### src/rtl/atomic_arb_pkg.sv
// Shared types and helpers for the weighted, lockable round-robin arbiter
// that sits in front of the SM atomic RMW pipeline.
package atomic_arb_pkg;

    localparam int MAX_VEC_W   = 256;
    localparam int MAX_FIELD_W = 8;

    typedef enum logic [1:0] {
        IDLE  = 2'd0,
        GRANT = 2'd1,
        LOCK  = 2'd2
    } arb_state_e;

    function automatic int clog2(input int n);
        int r;
        r = 0;
        for (int i = 0; i < 31; i++) begin
            r = ((32'sd1 <<< i) < n) ? i + 1 : r;
        end
        return (r == 0) ? 1 : r;
    endfunction

    // Field i of a packed weight vector; caller zero-extends the vector to MAX_VEC_W.
    function automatic logic [MAX_FIELD_W-1:0] weight_field(
        input logic [MAX_VEC_W-1:0] vec,
        input int                   idx,
        input int                   wbits
    );
        logic [MAX_FIELD_W-1:0] f;
        int                     pos;
        f   = '0;
        pos = 0;
        for (int b = 0; b < MAX_FIELD_W; b++) begin
            pos  = idx * wbits + b;
            f[b] = (b < wbits && pos >= 0 && pos < MAX_VEC_W) ? vec[pos] : 1'b0;
        end
        return f;
    endfunction

endpackage

### src/rtl/rr_pick_first.sv
// Rotating find-first-set: returns the first set request at or after ptr,
// wrapping modulo NREQ.
module rr_pick_first
    import atomic_arb_pkg::*;
#(
    parameter int NREQ  = 8,
    parameter int IDX_W = clog2(NREQ)
) (
    input  logic [NREQ-1:0]  req_i,
    input  logic [IDX_W-1:0] ptr_i,
    output logic             found_o,
    output logic [IDX_W-1:0] idx_o
);

    // Scan from the farthest position back towards ptr so the nearest hit wins.
    always_comb begin : pick
        int  cand;
        logic hit;
        found_o = 1'b0;
        idx_o   = '0;
        cand    = 0;
        hit     = 1'b0;
        for (int k = NREQ - 1; k >= 0; k--) begin
            cand    = int'(ptr_i) + k;
            cand    = (cand >= NREQ) ? cand - NREQ : cand;
            hit     = req_i[cand];
            found_o = found_o | hit;
            idx_o   = hit ? IDX_W'(cand) : idx_o;
        end
    end

endmodule

### src/rtl/wrr_lock_arbiter.sv
// Weighted round-robin arbiter with lock for multi-beat atomic RMW sequences.
// All outputs are registered; grant/grant_idx/valid/locked move together.
module wrr_lock_arbiter
    import atomic_arb_pkg::*;
#(
    parameter int NREQ     = 8,
    parameter int WEIGHT_W = 3,
    parameter int IDX_W    = clog2(NREQ)
) (
    input  logic                     clk,
    input  logic                     reset,
    input  logic [NREQ-1:0]          req,
    input  logic [NREQ*WEIGHT_W-1:0] weight,
    input  logic [NREQ-1:0]          lock,
    input  logic                     ack,
    output logic [NREQ-1:0]          grant,
    output logic [IDX_W-1:0]         grant_idx,
    output logic                     valid,
    output logic                     locked
);

    arb_state_e          state_q,  state_d;
    logic [IDX_W-1:0]    ptr_q,    ptr_d;
    logic [IDX_W-1:0]    gidx_q,   gidx_d;
    logic [WEIGHT_W-1:0] credit_q, credit_d;
    logic [NREQ-1:0]     grant_q,  grant_d;
    logic                valid_q,  valid_d;
    logic                locked_q, locked_d;

    logic [MAX_VEC_W-1:0] weight_ext_s;
    logic [IDX_W-1:0]     ptr_next_s;
    logic                 idle_found_s, ack_found_s;
    logic [IDX_W-1:0]     idle_idx_s,   ack_idx_s;
    logic [WEIGHT_W-1:0]  idle_w_s,     ack_w_s;
    logic [WEIGHT_W-1:0]  idle_credit_s, ack_credit_s;
    logic                 req_g_s, lock_g_s;

    function automatic logic [NREQ-1:0] to_onehot(input logic [IDX_W-1:0] i);
        return {{(NREQ-1){1'b0}}, 1'b1} << i;
    endfunction

    assign weight_ext_s = MAX_VEC_W'(weight);
    assign ptr_next_s   = (gidx_q == IDX_W'(NREQ - 1)) ? '0 : gidx_q + IDX_W'(1);
    assign req_g_s      = req[gidx_q];
    assign lock_g_s     = lock[gidx_q];

    rr_pick_first #(.NREQ(NREQ), .IDX_W(IDX_W)) u_pick_idle (
        .req_i   (req),
        .ptr_i   (ptr_q),
        .found_o (idle_found_s),
        .idx_o   (idle_idx_s)
    );

    // Ack path searches from just past the grantee, so it competes last.
    rr_pick_first #(.NREQ(NREQ), .IDX_W(IDX_W)) u_pick_ack (
        .req_i   (req),
        .ptr_i   (ptr_next_s),
        .found_o (ack_found_s),
        .idx_o   (ack_idx_s)
    );

    assign idle_w_s      = WEIGHT_W'(weight_field(weight_ext_s, int'(idle_idx_s), WEIGHT_W));
    assign ack_w_s       = WEIGHT_W'(weight_field(weight_ext_s, int'(ack_idx_s), WEIGHT_W));
    assign idle_credit_s = (idle_w_s == '0) ? WEIGHT_W'(1) : idle_w_s;
    assign ack_credit_s  = (ack_w_s == '0) ? WEIGHT_W'(1) : ack_w_s;

    // Next-state decision: load, hold, continue, rotate or abandon.
    always_comb begin
        state_d  = state_q;
        ptr_d    = ptr_q;
        gidx_d   = gidx_q;
        credit_d = credit_q;
        grant_d  = grant_q;
        valid_d  = valid_q;
        locked_d = locked_q;
        case (state_q)
            IDLE: begin
                if (idle_found_s) begin
                    state_d  = GRANT;
                    gidx_d   = idle_idx_s;
                    grant_d  = to_onehot(idle_idx_s);
                    credit_d = idle_credit_s;
                    valid_d  = 1'b1;
                    locked_d = 1'b0;
                end else begin
                    state_d  = IDLE;
                    valid_d  = 1'b0;
                end
            end
            GRANT, LOCK: begin
                if (ack) begin
                    if (lock_g_s) begin
                        state_d  = LOCK;
                        locked_d = 1'b1;
                    end else if (credit_q > WEIGHT_W'(1) && req_g_s) begin
                        state_d  = GRANT;
                        credit_d = credit_q - WEIGHT_W'(1);
                        locked_d = 1'b0;
                    end else begin
                        ptr_d = ptr_next_s;
                        if (ack_found_s) begin
                            state_d  = GRANT;
                            gidx_d   = ack_idx_s;
                            grant_d  = to_onehot(ack_idx_s);
                            credit_d = ack_credit_s;
                            valid_d  = 1'b1;
                            locked_d = 1'b0;
                        end else begin
                            state_d  = IDLE;
                            gidx_d   = '0;
                            grant_d  = '0;
                            credit_d = '0;
                            valid_d  = 1'b0;
                            locked_d = 1'b0;
                        end
                    end
                end else if (state_q == GRANT && !req_g_s) begin
                    // Requester withdrew before acceptance; a locked sequence cannot be abandoned.
                    state_d  = IDLE;
                    ptr_d    = ptr_next_s;
                    gidx_d   = '0;
                    grant_d  = '0;
                    credit_d = '0;
                    valid_d  = 1'b0;
                    locked_d = 1'b0;
                end else begin
                    state_d = state_q;
                end
            end
            default: begin
                state_d  = IDLE;
                ptr_d    = '0;
                gidx_d   = '0;
                grant_d  = '0;
                credit_d = '0;
                valid_d  = 1'b0;
                locked_d = 1'b0;
            end
        endcase
    end

    // State and output registers.
    always_ff @(posedge clk or negedge reset) begin
        if (!reset) begin
            state_q  <= IDLE;
            ptr_q    <= '0;
            gidx_q   <= '0;
            credit_q <= '0;
            grant_q  <= '0;
            valid_q  <= 1'b0;
            locked_q <= 1'b0;
        end else begin
            state_q  <= state_d;
            ptr_q    <= ptr_d;
            gidx_q   <= gidx_d;
            credit_q <= credit_d;
            grant_q  <= grant_d;
            valid_q  <= valid_d;
            locked_q <= locked_d;
        end
    end

    assign grant     = grant_q;
    assign grant_idx = gidx_q;
    assign valid     = valid_q;
    assign locked    = locked_q;

endmodule

### config.mk
export PLATFORM = asap7
export DESIGN_NAME = wrr_lock_arbiter
export DESIGN_NICKNAME = d
export VERILOG_FILES = /design/src/rtl/atomic_arb_pkg.sv /design/src/rtl/rr_pick_first.sv /design/src/rtl/wrr_lock_arbiter.sv
export SDC_FILE = /design/constraint.sdc
export NUM_CORES = 1
export LEC_CHECK = 0
export ABC_CLOCK_PERIOD_IN_PS = 931
export BUFFER_PORTS_ARGS = -buffer_cell BUFx2_ASAP7_75t_R
export CAP_MARGIN = 20
export CORE_MARGIN = 1
export CORE_UTILIZATION = 34
export CORNER = WC
export CTS_CLUSTER_DIAMETER = 20
export DETAILED_ROUTE_END_ITERATION = 10
export GPL_TIMING_DRIVEN = 1
export PLACE_DENSITY = 0.5
export RECOVER_POWER = 50
export SLEW_MARGIN = 20
export SYNTH_ARGS = -nofsm -noshare
export SYNTH_HDL_FRONTEND = slang
export SYNTH_SLANG_ARGS = --single-unit
export TNS_END_PERCENT = 100
### constraint.sdc
# times in ps, capacitances in fF
create_clock -name clk -period 931 [get_ports clk]
set_input_delay 186.2 -clock clk [delete_from_list [all_inputs] [get_ports clk]]
set_output_delay 186.2 -clock clk [all_outputs]
set_load 3 [all_outputs]
==> run summary, run 1 <==
status: complete, no violations
crit end category: register
fin. max-slew vios: 0
CTS Buf Count: 3
CP cell instances: INVx1 -> OA211x2 -> OR3x2 -> AO21x1 -> OA211x2 -> OA22x2 -> AO31x2 -> AND2x4 -> AO221x1 -> OA33x2 -> AO21x1 -> OA211x2 -> OAI21x1
RSZ-0062 raised after global routing: false
Die ar.: 221 sq um
FF+latch count, synth: 21
WP buf/inv: 1
Final Wtd Congestion: 0.560
gr ovfl total: 0
cells after synthesis: 498
Wirelength per Cell: 2.16 um
pin slew with the least headroom to its limit: 140 ps
worst reg-to-reg path cell count: 13
fin nets: 605
vias in the first global route: 4508
Worst Path Arrival: 960 ps
Die H: 14.9 um
FMAX: 1100 MHz
M4 WL post-DR: 74 um
synth warn: 1
final worst-path cycle share: 98.0%
Min-Delay Path Class: register to register
CP peak stage delay: 138 ps
Die W: 14.9 um
CTS tree: built
WHS: 82.7 ps
crit path kind: register to register
Routed WL: 1420 um
CP Data Required Time: 979 ps
Distinct cells, synth: 43
htree depth: 1
first-pass GRT wire length: 2250 um
via count: 4944
DRT iter0 DRCs: 170
clock latency at the later pin of the worst-skew pair: 76 ps
M2 Wirelength: 588 um
syn_area_per_cell: 0.113 sq um
Worst Path Max Fanout: 18
Synth Flop Type: DFFASRHQNx1
via-per-instance ratio: 7.55
RR Endpoint: credit_q[0]
# setup viols final: 0
Max-Cap Viols: 0
Post-CTS Setup Inserts: 0
clk sinks: 21
cts repair resizes: 0
Hold-fix buffers, CTS: 0
Rows: 47
Tot GR Track Use: 7.57%
Max Clock Skew: 4.45 ps
core box area: 162 sq um
slew margin rel.: 56.1%
Async SR Flop Fraction: 100%
Fin. Hold Viols: 0
Critical Path Source Type: register
largest net degree at the start of global routing: 39
Ant. Diodes: 0
Seq/Total Area, Yosys: 14.1%
Reg clk slew, reported paths: 37 ps
P&R area growth vs syn: 11.9%
Fill cells: 872
number of cells on the critical path: 13
dpl hpwl: 1170 um
number of routed nets with antenna violations: 0
worst hold stages: 1
share of cells above drive strength 1: 41.7%
IO Port Bufs: 55
commonest cells after routing, fill and taps aside: 64 x BUFx2, 53 x NAND2x1, 43 x INVx1, 42 x AND2x2, 41 x OA211x2
Setup Total Neg Slack: 0 ps
drc violations: 0
Worst path top cell family by delay: compound AO/OA/AOI/OAI gates
Reg2Reg Setup Slack: 19 ps
Initial DRT Pass Iterations: 4
post-synthesis cell area: 56.4 sq um
IO Pins: 56
most common cell after layout, fill and taps aside: BUFx2
Critical path origin: ptr_q[0]
crit path to: credit_q[0]
Critical Path Most Common Cell: OA211x2
slowest CP cell: DFFASRHQNx1
Initial Utilization: 34.7%
CTS root buf: BUFx4
worst r2r src: ptr_q[0]
Final min period: 912 ps
Max clock buf depth: 2
routed wl M3: 724 um
## state kept, by name (all words and copies together), names as in the netlist
| signal | cells |
|---|---|
| grant | 8 |
| credit_q | 3 |
| grant_idx | 3 |
| ptr_q | 3 |
| state_q | 2 |
| locked | 1 |
| valid | 1 |
## metal layers
metal | up-vias | part of all wire, % | GRT usage, %
M7 | - | 0 | 0
M2 | 2753 | 41 | 17.7
M5 | 0 | 2.2 | 1.27
M3 | 228 | 51 | 16.2
M4 | 33 | 5.2 | 1.06
M6 | 0 | 0 | 0
M1 | 1930 | - | -
## worst reg2reg max path: cells and delay by family (launching register included)
family	cells	stage delay, ps
compound gates	10	527
buf+inv	1	84
flops	1	138
simple gates	2	135
## synth_stat cells (6+ instances only)
| master | count | area (sq um) |
|---|---|---|
| OAI21x1 | 14 | 1.63 |
| DFFASRHQNx1 | 21 | 7.96 |
| OR3x1 | 39 | 3.41 |
| NOR3x1 | 10 | 1.60 |
| XOR2x2 | 6 | 0.962 |
| OR2x2 | 15 | 1.31 |
| AND2x2 | 42 | 3.67 |
| INVx1 | 43 | 1.88 |
| NAND2x1 | 53 | 4.64 |
| AND4x1 | 6 | 0.612 |
| AOI21x1 | 9 | 1.05 |
| AND3x1 | 10 | 0.875 |
| BUFx2 | 19 | 1.39 |
| OA21x2 | 26 | 2.65 |
| AO21x1 | 38 | 3.32 |
| AO32x1 | 11 | 1.28 |
| NOR2x1 | 15 | 1.31 |
| AO221x1 | 17 | 2.48 |
| OA211x2 | 41 | 4.78 |
| XNOR2x2 | 13 | 2.08 |
## kinds of logic (layout without fill, tap and decap cells)
group	Yosys count	in the layout	synth area share, %
compound gates	187	187	40.1
xor+xnor	19	19	5.40
fa+ha+maj	1	1	0.233
buf+inv	73	116	7.81
flops	21	21	14.1
other cells	1	21	0.0776
simple gates	196	196	32.2
## through the flow
stage	setup slack (ps)	cells	area (sq um)	util (%)
CTS	30.0	655	63.1	38.9
floorplan	134	518	57.3	-
finish	19.0	655	63.1	38.9
detailed placement	35.3	651	62.6	38.5
global route	1.07	655	63.1	38.9
global placement	37.6	651	62.6	38.5
## how the worst min path moves through the flow
stage / from / to / slack (ps)
global placement: locked / locked / 85
global route: locked / locked / 88
floorplan: locked / locked / 80
CTS: locked / locked / 84
detailed placement: locked / locked / 83
finish: locked / locked / 83
## area by class of cell
| type | instances | area [sq um] | share of cell area, % |
|---|---|---|---|
| multi-input cells | 403 | 44.0 | 69.7 |
| flip-flops and latches | 21 | 7.96 | 12.6 |
| repair buffers | 67 | 5.02 | 7.95 |
| well taps | 94 | 2.74 | 4.34 |
| inverters | 45 | 2.00 | 3.16 |
| tie cells | 21 | 0.919 | 1.46 |
| clock buffers | 4 | 0.510 | 0.809 |
Power of run 1 is not shown: default switching activity piles up to over one toggle a cycle in this logic, so the estimate is an artifact.
==> run 2: changes to the inputs <==
--- a/config.mk
+++ b/config.mk
@@ -9,12 +9,13 @@
 export BUFFER_PORTS_ARGS = -buffer_cell BUFx2_ASAP7_75t_R
 export CAP_MARGIN = 20
 export CORE_MARGIN = 1
-export CORE_UTILIZATION = 34
+export CORE_UTILIZATION = 50
 export CORNER = WC
 export CTS_CLUSTER_DIAMETER = 20
 export DETAILED_ROUTE_END_ITERATION = 10
 export GPL_TIMING_DRIVEN = 1
-export PLACE_DENSITY = 0.5
+export MAX_ROUTING_LAYER = M5
+export PLACE_DENSITY = 0.69
 export RECOVER_POWER = 50
 export SLEW_MARGIN = 20
 export SYNTH_ARGS = -nofsm -noshare
==> run 2 against run 1 <==
Setup slack better by 23 ps. Critical path type unchanged. Routed wire length fell by 9.0%. Register-to-register slack improved by 23 ps. Clock skew rose by 6.3 ps.
==> run summary, run 2 (synthesized netlist as in run 1, its figures left out) <==
Final min period: 889 ps (-22.8 ps)
fin nets: 605 (unchanged)
crit end category: register
status: complete, no violations
drc violations: 0 (unchanged)
Wirelength per Cell: 2.02 um (-6.7%)
Die W: 12.6 um (-15%)
slew margin rel.: 51.3% (-4.9 points)
Worst path top cell family by delay: compound AO/OA/AOI/OAI gates
Routed WL: 1290 um (-9.0%)
first-pass GRT wire length: 2110 um (-6.2%)
CTS root buf: BUFx2
commonest cells after routing, fill and taps aside: 67 x BUFx2, 53 x NAND2x1, 42 x INVx1, 42 x AND2x2, 41 x OA211x2
CP peak stage delay: 145 ps (+7 ps)
Critical Path Source Type: register
core box area: 111 sq um (-31%)
CP Data Required Time: 984 ps (+5 ps)
share of cells above drive strength 1: 41.9% (+0.18 points)
fin. max-slew vios: 0 (unchanged)
WP buf/inv: 2 (+1)
htree depth: 1 (unchanged)
Max Clock Skew: 10.7 ps (+6.28 ps)
Hold-fix buffers, CTS: 0 (unchanged)
RSZ-0062 raised after global routing: false
CTS tree: built
Max clock buf depth: 2 (unchanged)
Final Wtd Congestion: 0.614 (+9.6%)
clock latency at the later pin of the worst-skew pair: 73 ps (-3 ps)
gr ovfl total: 0 (unchanged)
Min-Delay Path Class: register to register
IO Port Bufs: 55 (unchanged)
# setup viols final: 0 (unchanged)
largest net degree at the start of global routing: 39 (unchanged)
most common cell after layout, fill and taps aside: BUFx2
Fin. Hold Viols: 0 (unchanged)
Max-Cap Viols: 0 (unchanged)
via count: 4969 (+0.51%)
CP cell instances: BUFx6f -> NAND2x1 -> OA211x2 -> OR3x2 -> AND2x2 -> AO221x2 -> AOI21x1 -> AOI21x1 -> BUFx2 -> NOR3x1 -> AOI22x1 -> OA33x2 -> AO21x1 -> OA211x2 -> OAI21x1
DRT iter0 DRCs: 152 (-11%)
Tot GR Track Use: 12.5% (+4.9 points)
pin slew with the least headroom to its limit: 156 ps (+15.6 ps)
Post-CTS Setup Inserts: 0 (unchanged)
CTS Buf Count: 3 (unchanged)
WHS: 81.0 ps (-1.74 ps)
Die ar.: 159 sq um (-28%)
Ant. Diodes: 0 (unchanged)
Reg clk slew, reported paths: 61 ps (+25 ps)
Fill cells: 654 (-25%)
Rows: 39 (-17%)
Initial DRT Pass Iterations: 4 (unchanged)
via-per-instance ratio: 7.78 (+3.0%)
dpl hpwl: 1070 um (-8.4%)
Setup Total Neg Slack: 0 ps (unchanged)
P&R area growth vs syn: 11.0%
number of routed nets with antenna violations: 0 (unchanged)
Worst Path Arrival: 943 ps (-17 ps)
final worst-path cycle share: 95.5% (-2.4 points)
slowest CP cell: DFFASRHQNx1
Worst Path Max Fanout: 24 (+6)
crit path kind: register to register
FMAX: 1120 MHz (+2.6%)
max reg flops: 8 (unchanged)
vias in the first global route: 4463 (-1.0%)
IO Pins: 56 (unchanged)
Initial Utilization: 50.6% (+16 points)
Die H: 12.6 um (-15%)
clk sinks: 21 (unchanged)
==> run 2: changes by cell type in the layout (fill, tap and decap cells not counted) <==
cell   delta
BUFx2     +3
INVx2     +1
BUFx4     -3
INVx1     -1
==> run 2: path summary, 6_finish.rpt <==
| path | startpoint | to | slack [ps] | cells after the start |
|---|---|---|---|---|
| max | ptr_q[1] | credit_q[0] | 42 | 15 |
| min | locked | locked | 81 | 1 |
| max reg2reg | ptr_q[1] | credit_q[0] | 42 | 15 |
| min reg2reg | locked | locked | 81 | 1 |
| max in group asynchronous | reset | credit_q[2] | 765 | 1 |
| min in group asynchronous | reset | grant[2] | 123 | 1 |
==> run 2: layout make-up <==
| cell class | count | area, sq um | area share, % |
|---|---|---|---|
| tie | 21 | 0.919 | 1.47 |
| multi-input combinational | 403 | 44.0 | 70.3 |
| sequential | 21 | 7.96 | 12.7 |
| inverter | 45 | 2.01 | 3.22 |
| clock buffer | 4 | 0.423 | 0.676 |
| tap | 78 | 2.27 | 3.63 |
| timing repair buffer | 67 | 5.02 | 8.01 |
==> run 2: timing repair <==
item,CTS,global route
setup endpoints to repair,0,1
hold endpoints to repair,0,0
gates resized for setup,0,1
==> run 2: metrics by stage <==
stage / std cells / util, % / worst slack, ps / cell area, sq um
after floorplan: 518 / - / 134 / 57.3
after global placement: 635 / 55.8 / 42.9 / 62.1
after detailed placement: 635 / 55.8 / 26.3 / 62.1
after CTS: 639 / 56.1 / 22.6 / 62.6
after global routing: 639 / 56.1 / 17.9 / 62.6
final: 639 / 56.1 / 41.8 / 62.6
==> run 2: metal layers <==
| layer | GRT usage [%] | wire [um] | part of all wire (%) | vias to the layer above |
|---|---|---|---|---|
| M1 | - | - | - | 1930 |
| M2 | 21.6 | 473 | 37 | 2707 |
| M3 | 21.6 | 693 | 54 | 295 |
| M4 | 0.987 | 98 | 7.6 | 37 |
| M5 | 1.63 | 25 | 1.9 | 0 |
| M6 | - | 0 | 0 | 0 |
| M7 | - | 0 | 0 | - |
Power of run 2 is left out for the same reason.
==> run 3: changes to the inputs <==
--- a/config.mk
+++ b/config.mk
@@ -5,7 +5,7 @@
 export SDC_FILE = /design/constraint.sdc
 export NUM_CORES = 1
 export LEC_CHECK = 0
-export ABC_CLOCK_PERIOD_IN_PS = 931
+export ABC_CLOCK_PERIOD_IN_PS = 790
 export BUFFER_PORTS_ARGS = -buffer_cell BUFx2_ASAP7_75t_R
 export CAP_MARGIN = 20
 export CORE_MARGIN = 1
@@ -15,7 +15,7 @@
 export DETAILED_ROUTE_END_ITERATION = 10
 export GPL_TIMING_DRIVEN = 1
 export MAX_ROUTING_LAYER = M5
-export PLACE_DENSITY = 0.69
+export PLACE_DENSITY = 0.72
 export RECOVER_POWER = 50
 export SLEW_MARGIN = 20
 export SYNTH_ARGS = -nofsm -noshare
==> constraint.sdc (replaced) <==
# times in ps, capacitances in fF
create_clock -name clk -period 790 [get_ports clk]
set_input_delay 158 -clock clk [delete_from_list [all_inputs] [get_ports clk]]
set_output_delay 158 -clock clk [all_outputs]
set_load 3 [all_outputs]
==> run 3 against run 2 <==
The run now ends with setup timing unresolved. Critical path type unchanged. Fmax grew 9.2%. Via count grew 10%. Highest routed layer unchanged. Routed wire length grew 11%.
==> run summary, run 3 (synthesized netlist as in run 1, its figures left out) <==
fin nets: 715 (+18%)
Routed WL: 1430 um (+11%)
worst reg-to-reg path cell count: 18 (+3)
CP Data Required Time: 840 ps (-144 ps)
vias in the first global route: 5197 (+16%)
M2 Wirelength: 499 um (+5.5%)
failing checks: setup timing
max reg flops: 8 (unchanged)
largest net degree at the start of global routing: 39 (unchanged)
worst hold stages: 1 (unchanged)
Final Wtd Congestion: 0.590 (-3.8%)
CTS tree: built
M4 WL post-DR: 134 um (+37%)
commonest cells after routing, fill and taps aside: 145 x BUFx2, 52 x NAND2x1, 43 x INVx1, 41 x OA211x2, 41 x AND2x2
Reg clk slew, reported paths: 58 ps (-4 ps)
# setup viols final: 3 (+3)
Die H: 12.6 um (unchanged)
Min-Delay Path Class: register to register
CTS Buf Count: 3 (unchanged)
pin slew with the least headroom to its limit: 138 ps (-18.0 ps)
Wirelength per Cell: 1.91 um (-5.4%)
Die W: 12.6 um (unchanged)
Worst Path Max Fanout: 7 (-71%)
slew margin rel.: 56.9% (+5.6 points)
IO Pins: 56 (unchanged)
P&R area growth vs syn: 28.1%
via count: 5485 (+10%)
worst r2r src: ptr_q[1]
Tot GR Track Use: 14.0% (+1.5 points)
Fin. Hold Viols: 0 (unchanged)
Ant. Diodes: 0 (unchanged)
share of cells above drive strength 1: 51.6% (+9.7 points)
gr ovfl total: 0 (unchanged)
Fill cells: 638 (-2.4%)
drc violations: 0 (unchanged)
Post-Layout Inst Area: 72.2 sq um (+15%)
FMAX: 1230 MHz (+9.2%)
number of routed nets with antenna violations: 0 (unchanged)
first-pass GRT wire length: 2360 um (+12%)
Max Clock Skew: 7.35 ps (-3.38 ps)
final worst-path cycle share: 103% (+7.6 points)
core box area: 111 sq um (unchanged)
most common cell after layout, fill and taps aside: BUFx2
Initial Utilization: 50.6% (unchanged)
DP Area: 69.1 sq um (+11%)
Critical Path Source Type: register
Final min period: 815 ps (-74.7 ps)
crit path kind: register to register
DRT iter0 DRCs: 145 (-4.6%)
status: finished with violations
Max-Cap Viols: 0 (unchanged)
Hold Startpoint: locked
Worst Path Arrival: 865 ps (-78 ps)
htree depth: 1 (unchanged)
Rows: 39 (unchanged)
worst min-delay path endpoint: locked
RR Endpoint: credit_q[0]
clk sinks: 21 (unchanged)
CTS root buf: BUFx2
crit end category: register
Max clock buf depth: 2 (unchanged)
Die ar.: 159 sq um (unchanged)
Critical path origin: ptr_q[1]
via-per-instance ratio: 7.32 (-5.8%)
Reg2Reg Setup Slack: -25 ps (-66 ps)
RSZ-0062 raised after global routing: true
clock latency at the later pin of the worst-skew pair: 70 ps (-3 ps)
routed wl M3: 762 um (+10%)
fin. max-slew vios: 0 (unchanged)
dpl hpwl: 1150 um (+7.8%)
IO Port Bufs: 55 (unchanged)
Initial DRT Pass Iterations: 4 (unchanged)
worst setup margin: -24.5 ps (-66.3 ps)
## run 3: cell count changes in the layout (fill, tap and decap cells not counted), sizes merged
cell | before | now
AO31 | 3 | 4
BUF | 71 | 180
## run 3: layer usage
metal	vias to the layer above	part of all wire, %	global-route usage, %
M1	2153	-	-
M2	2938	35	23.8
M3	344	53	24.4
M4	50	9.4	1.28
M5	0	2.4	1.99
M6	0	0	-
M7	-	0	-
## run 3: timing repair
action	4_1_cts	5_1_grt
endpoints found under the setup margin	3	3
setup buffers	19	0
pin swaps	25	11
gates resized for setup	11	1
gates cloned	2	0
hold buffers	0	0
## run 3: cell type report
class                      instances  area [sq um]  share of cell area [%]
multi-input combinational        404          44.4                    61.4
timing repair buffer             176          14.3                    19.8
sequential                        21          7.96                    11.0
tap                               78          2.27                    3.15
inverter                          45          2.00                    2.76
tie                               21         0.919                    1.27
clock buffer                       4         0.423                   0.585
## run 3: through the flow
step                      hold WS [ps]  util, %  worst slack (ps)  cells  setup TNS (ps)
final                             83.2     64.8             -24.5    749           -62.6
after global routing              88.0     64.8             -41.7    749            -108
after CTS                         83.6     64.8             -12.5    749           -27.4
after detailed placement          85.0     62.0             -49.7    724            -134
after global placement            83.9     62.0             -42.3    724            -109
after floorplan                   79.6        -              18.8    518               0
## run 3: critical path: stages, from the launching register on
cell         delay, ps
DFFASRHQNx1        119
BUFx6f              43
BUFx6f              32
NAND2x1             20
OA211x2             46
BUFx2               35
NOR3x1              17
AO221x1             58
AOI221x1            25
OR2x2               36
BUFx6f              27
AO21x2              41
BUFx6f              31
XNOR2x2             61
AND2x2              36
OA21x2              35
OR3x1               46
OA211x2             59
OAI21x1             20
## run 3: worst max path at each step
stage / to / slack (ps) / depth (start not counted)
global placement: credit_q[0] / -42 / 15
CTS: credit_q[0] / -12 / 17
finish: credit_q[0] / -25 / 18
detailed placement: credit_q[0] / -50 / 15
floorplan: credit_q[0] / 19 / 14
global route: credit_q[0] / -42 / 18
Power of run 3 is left out for the same reason.
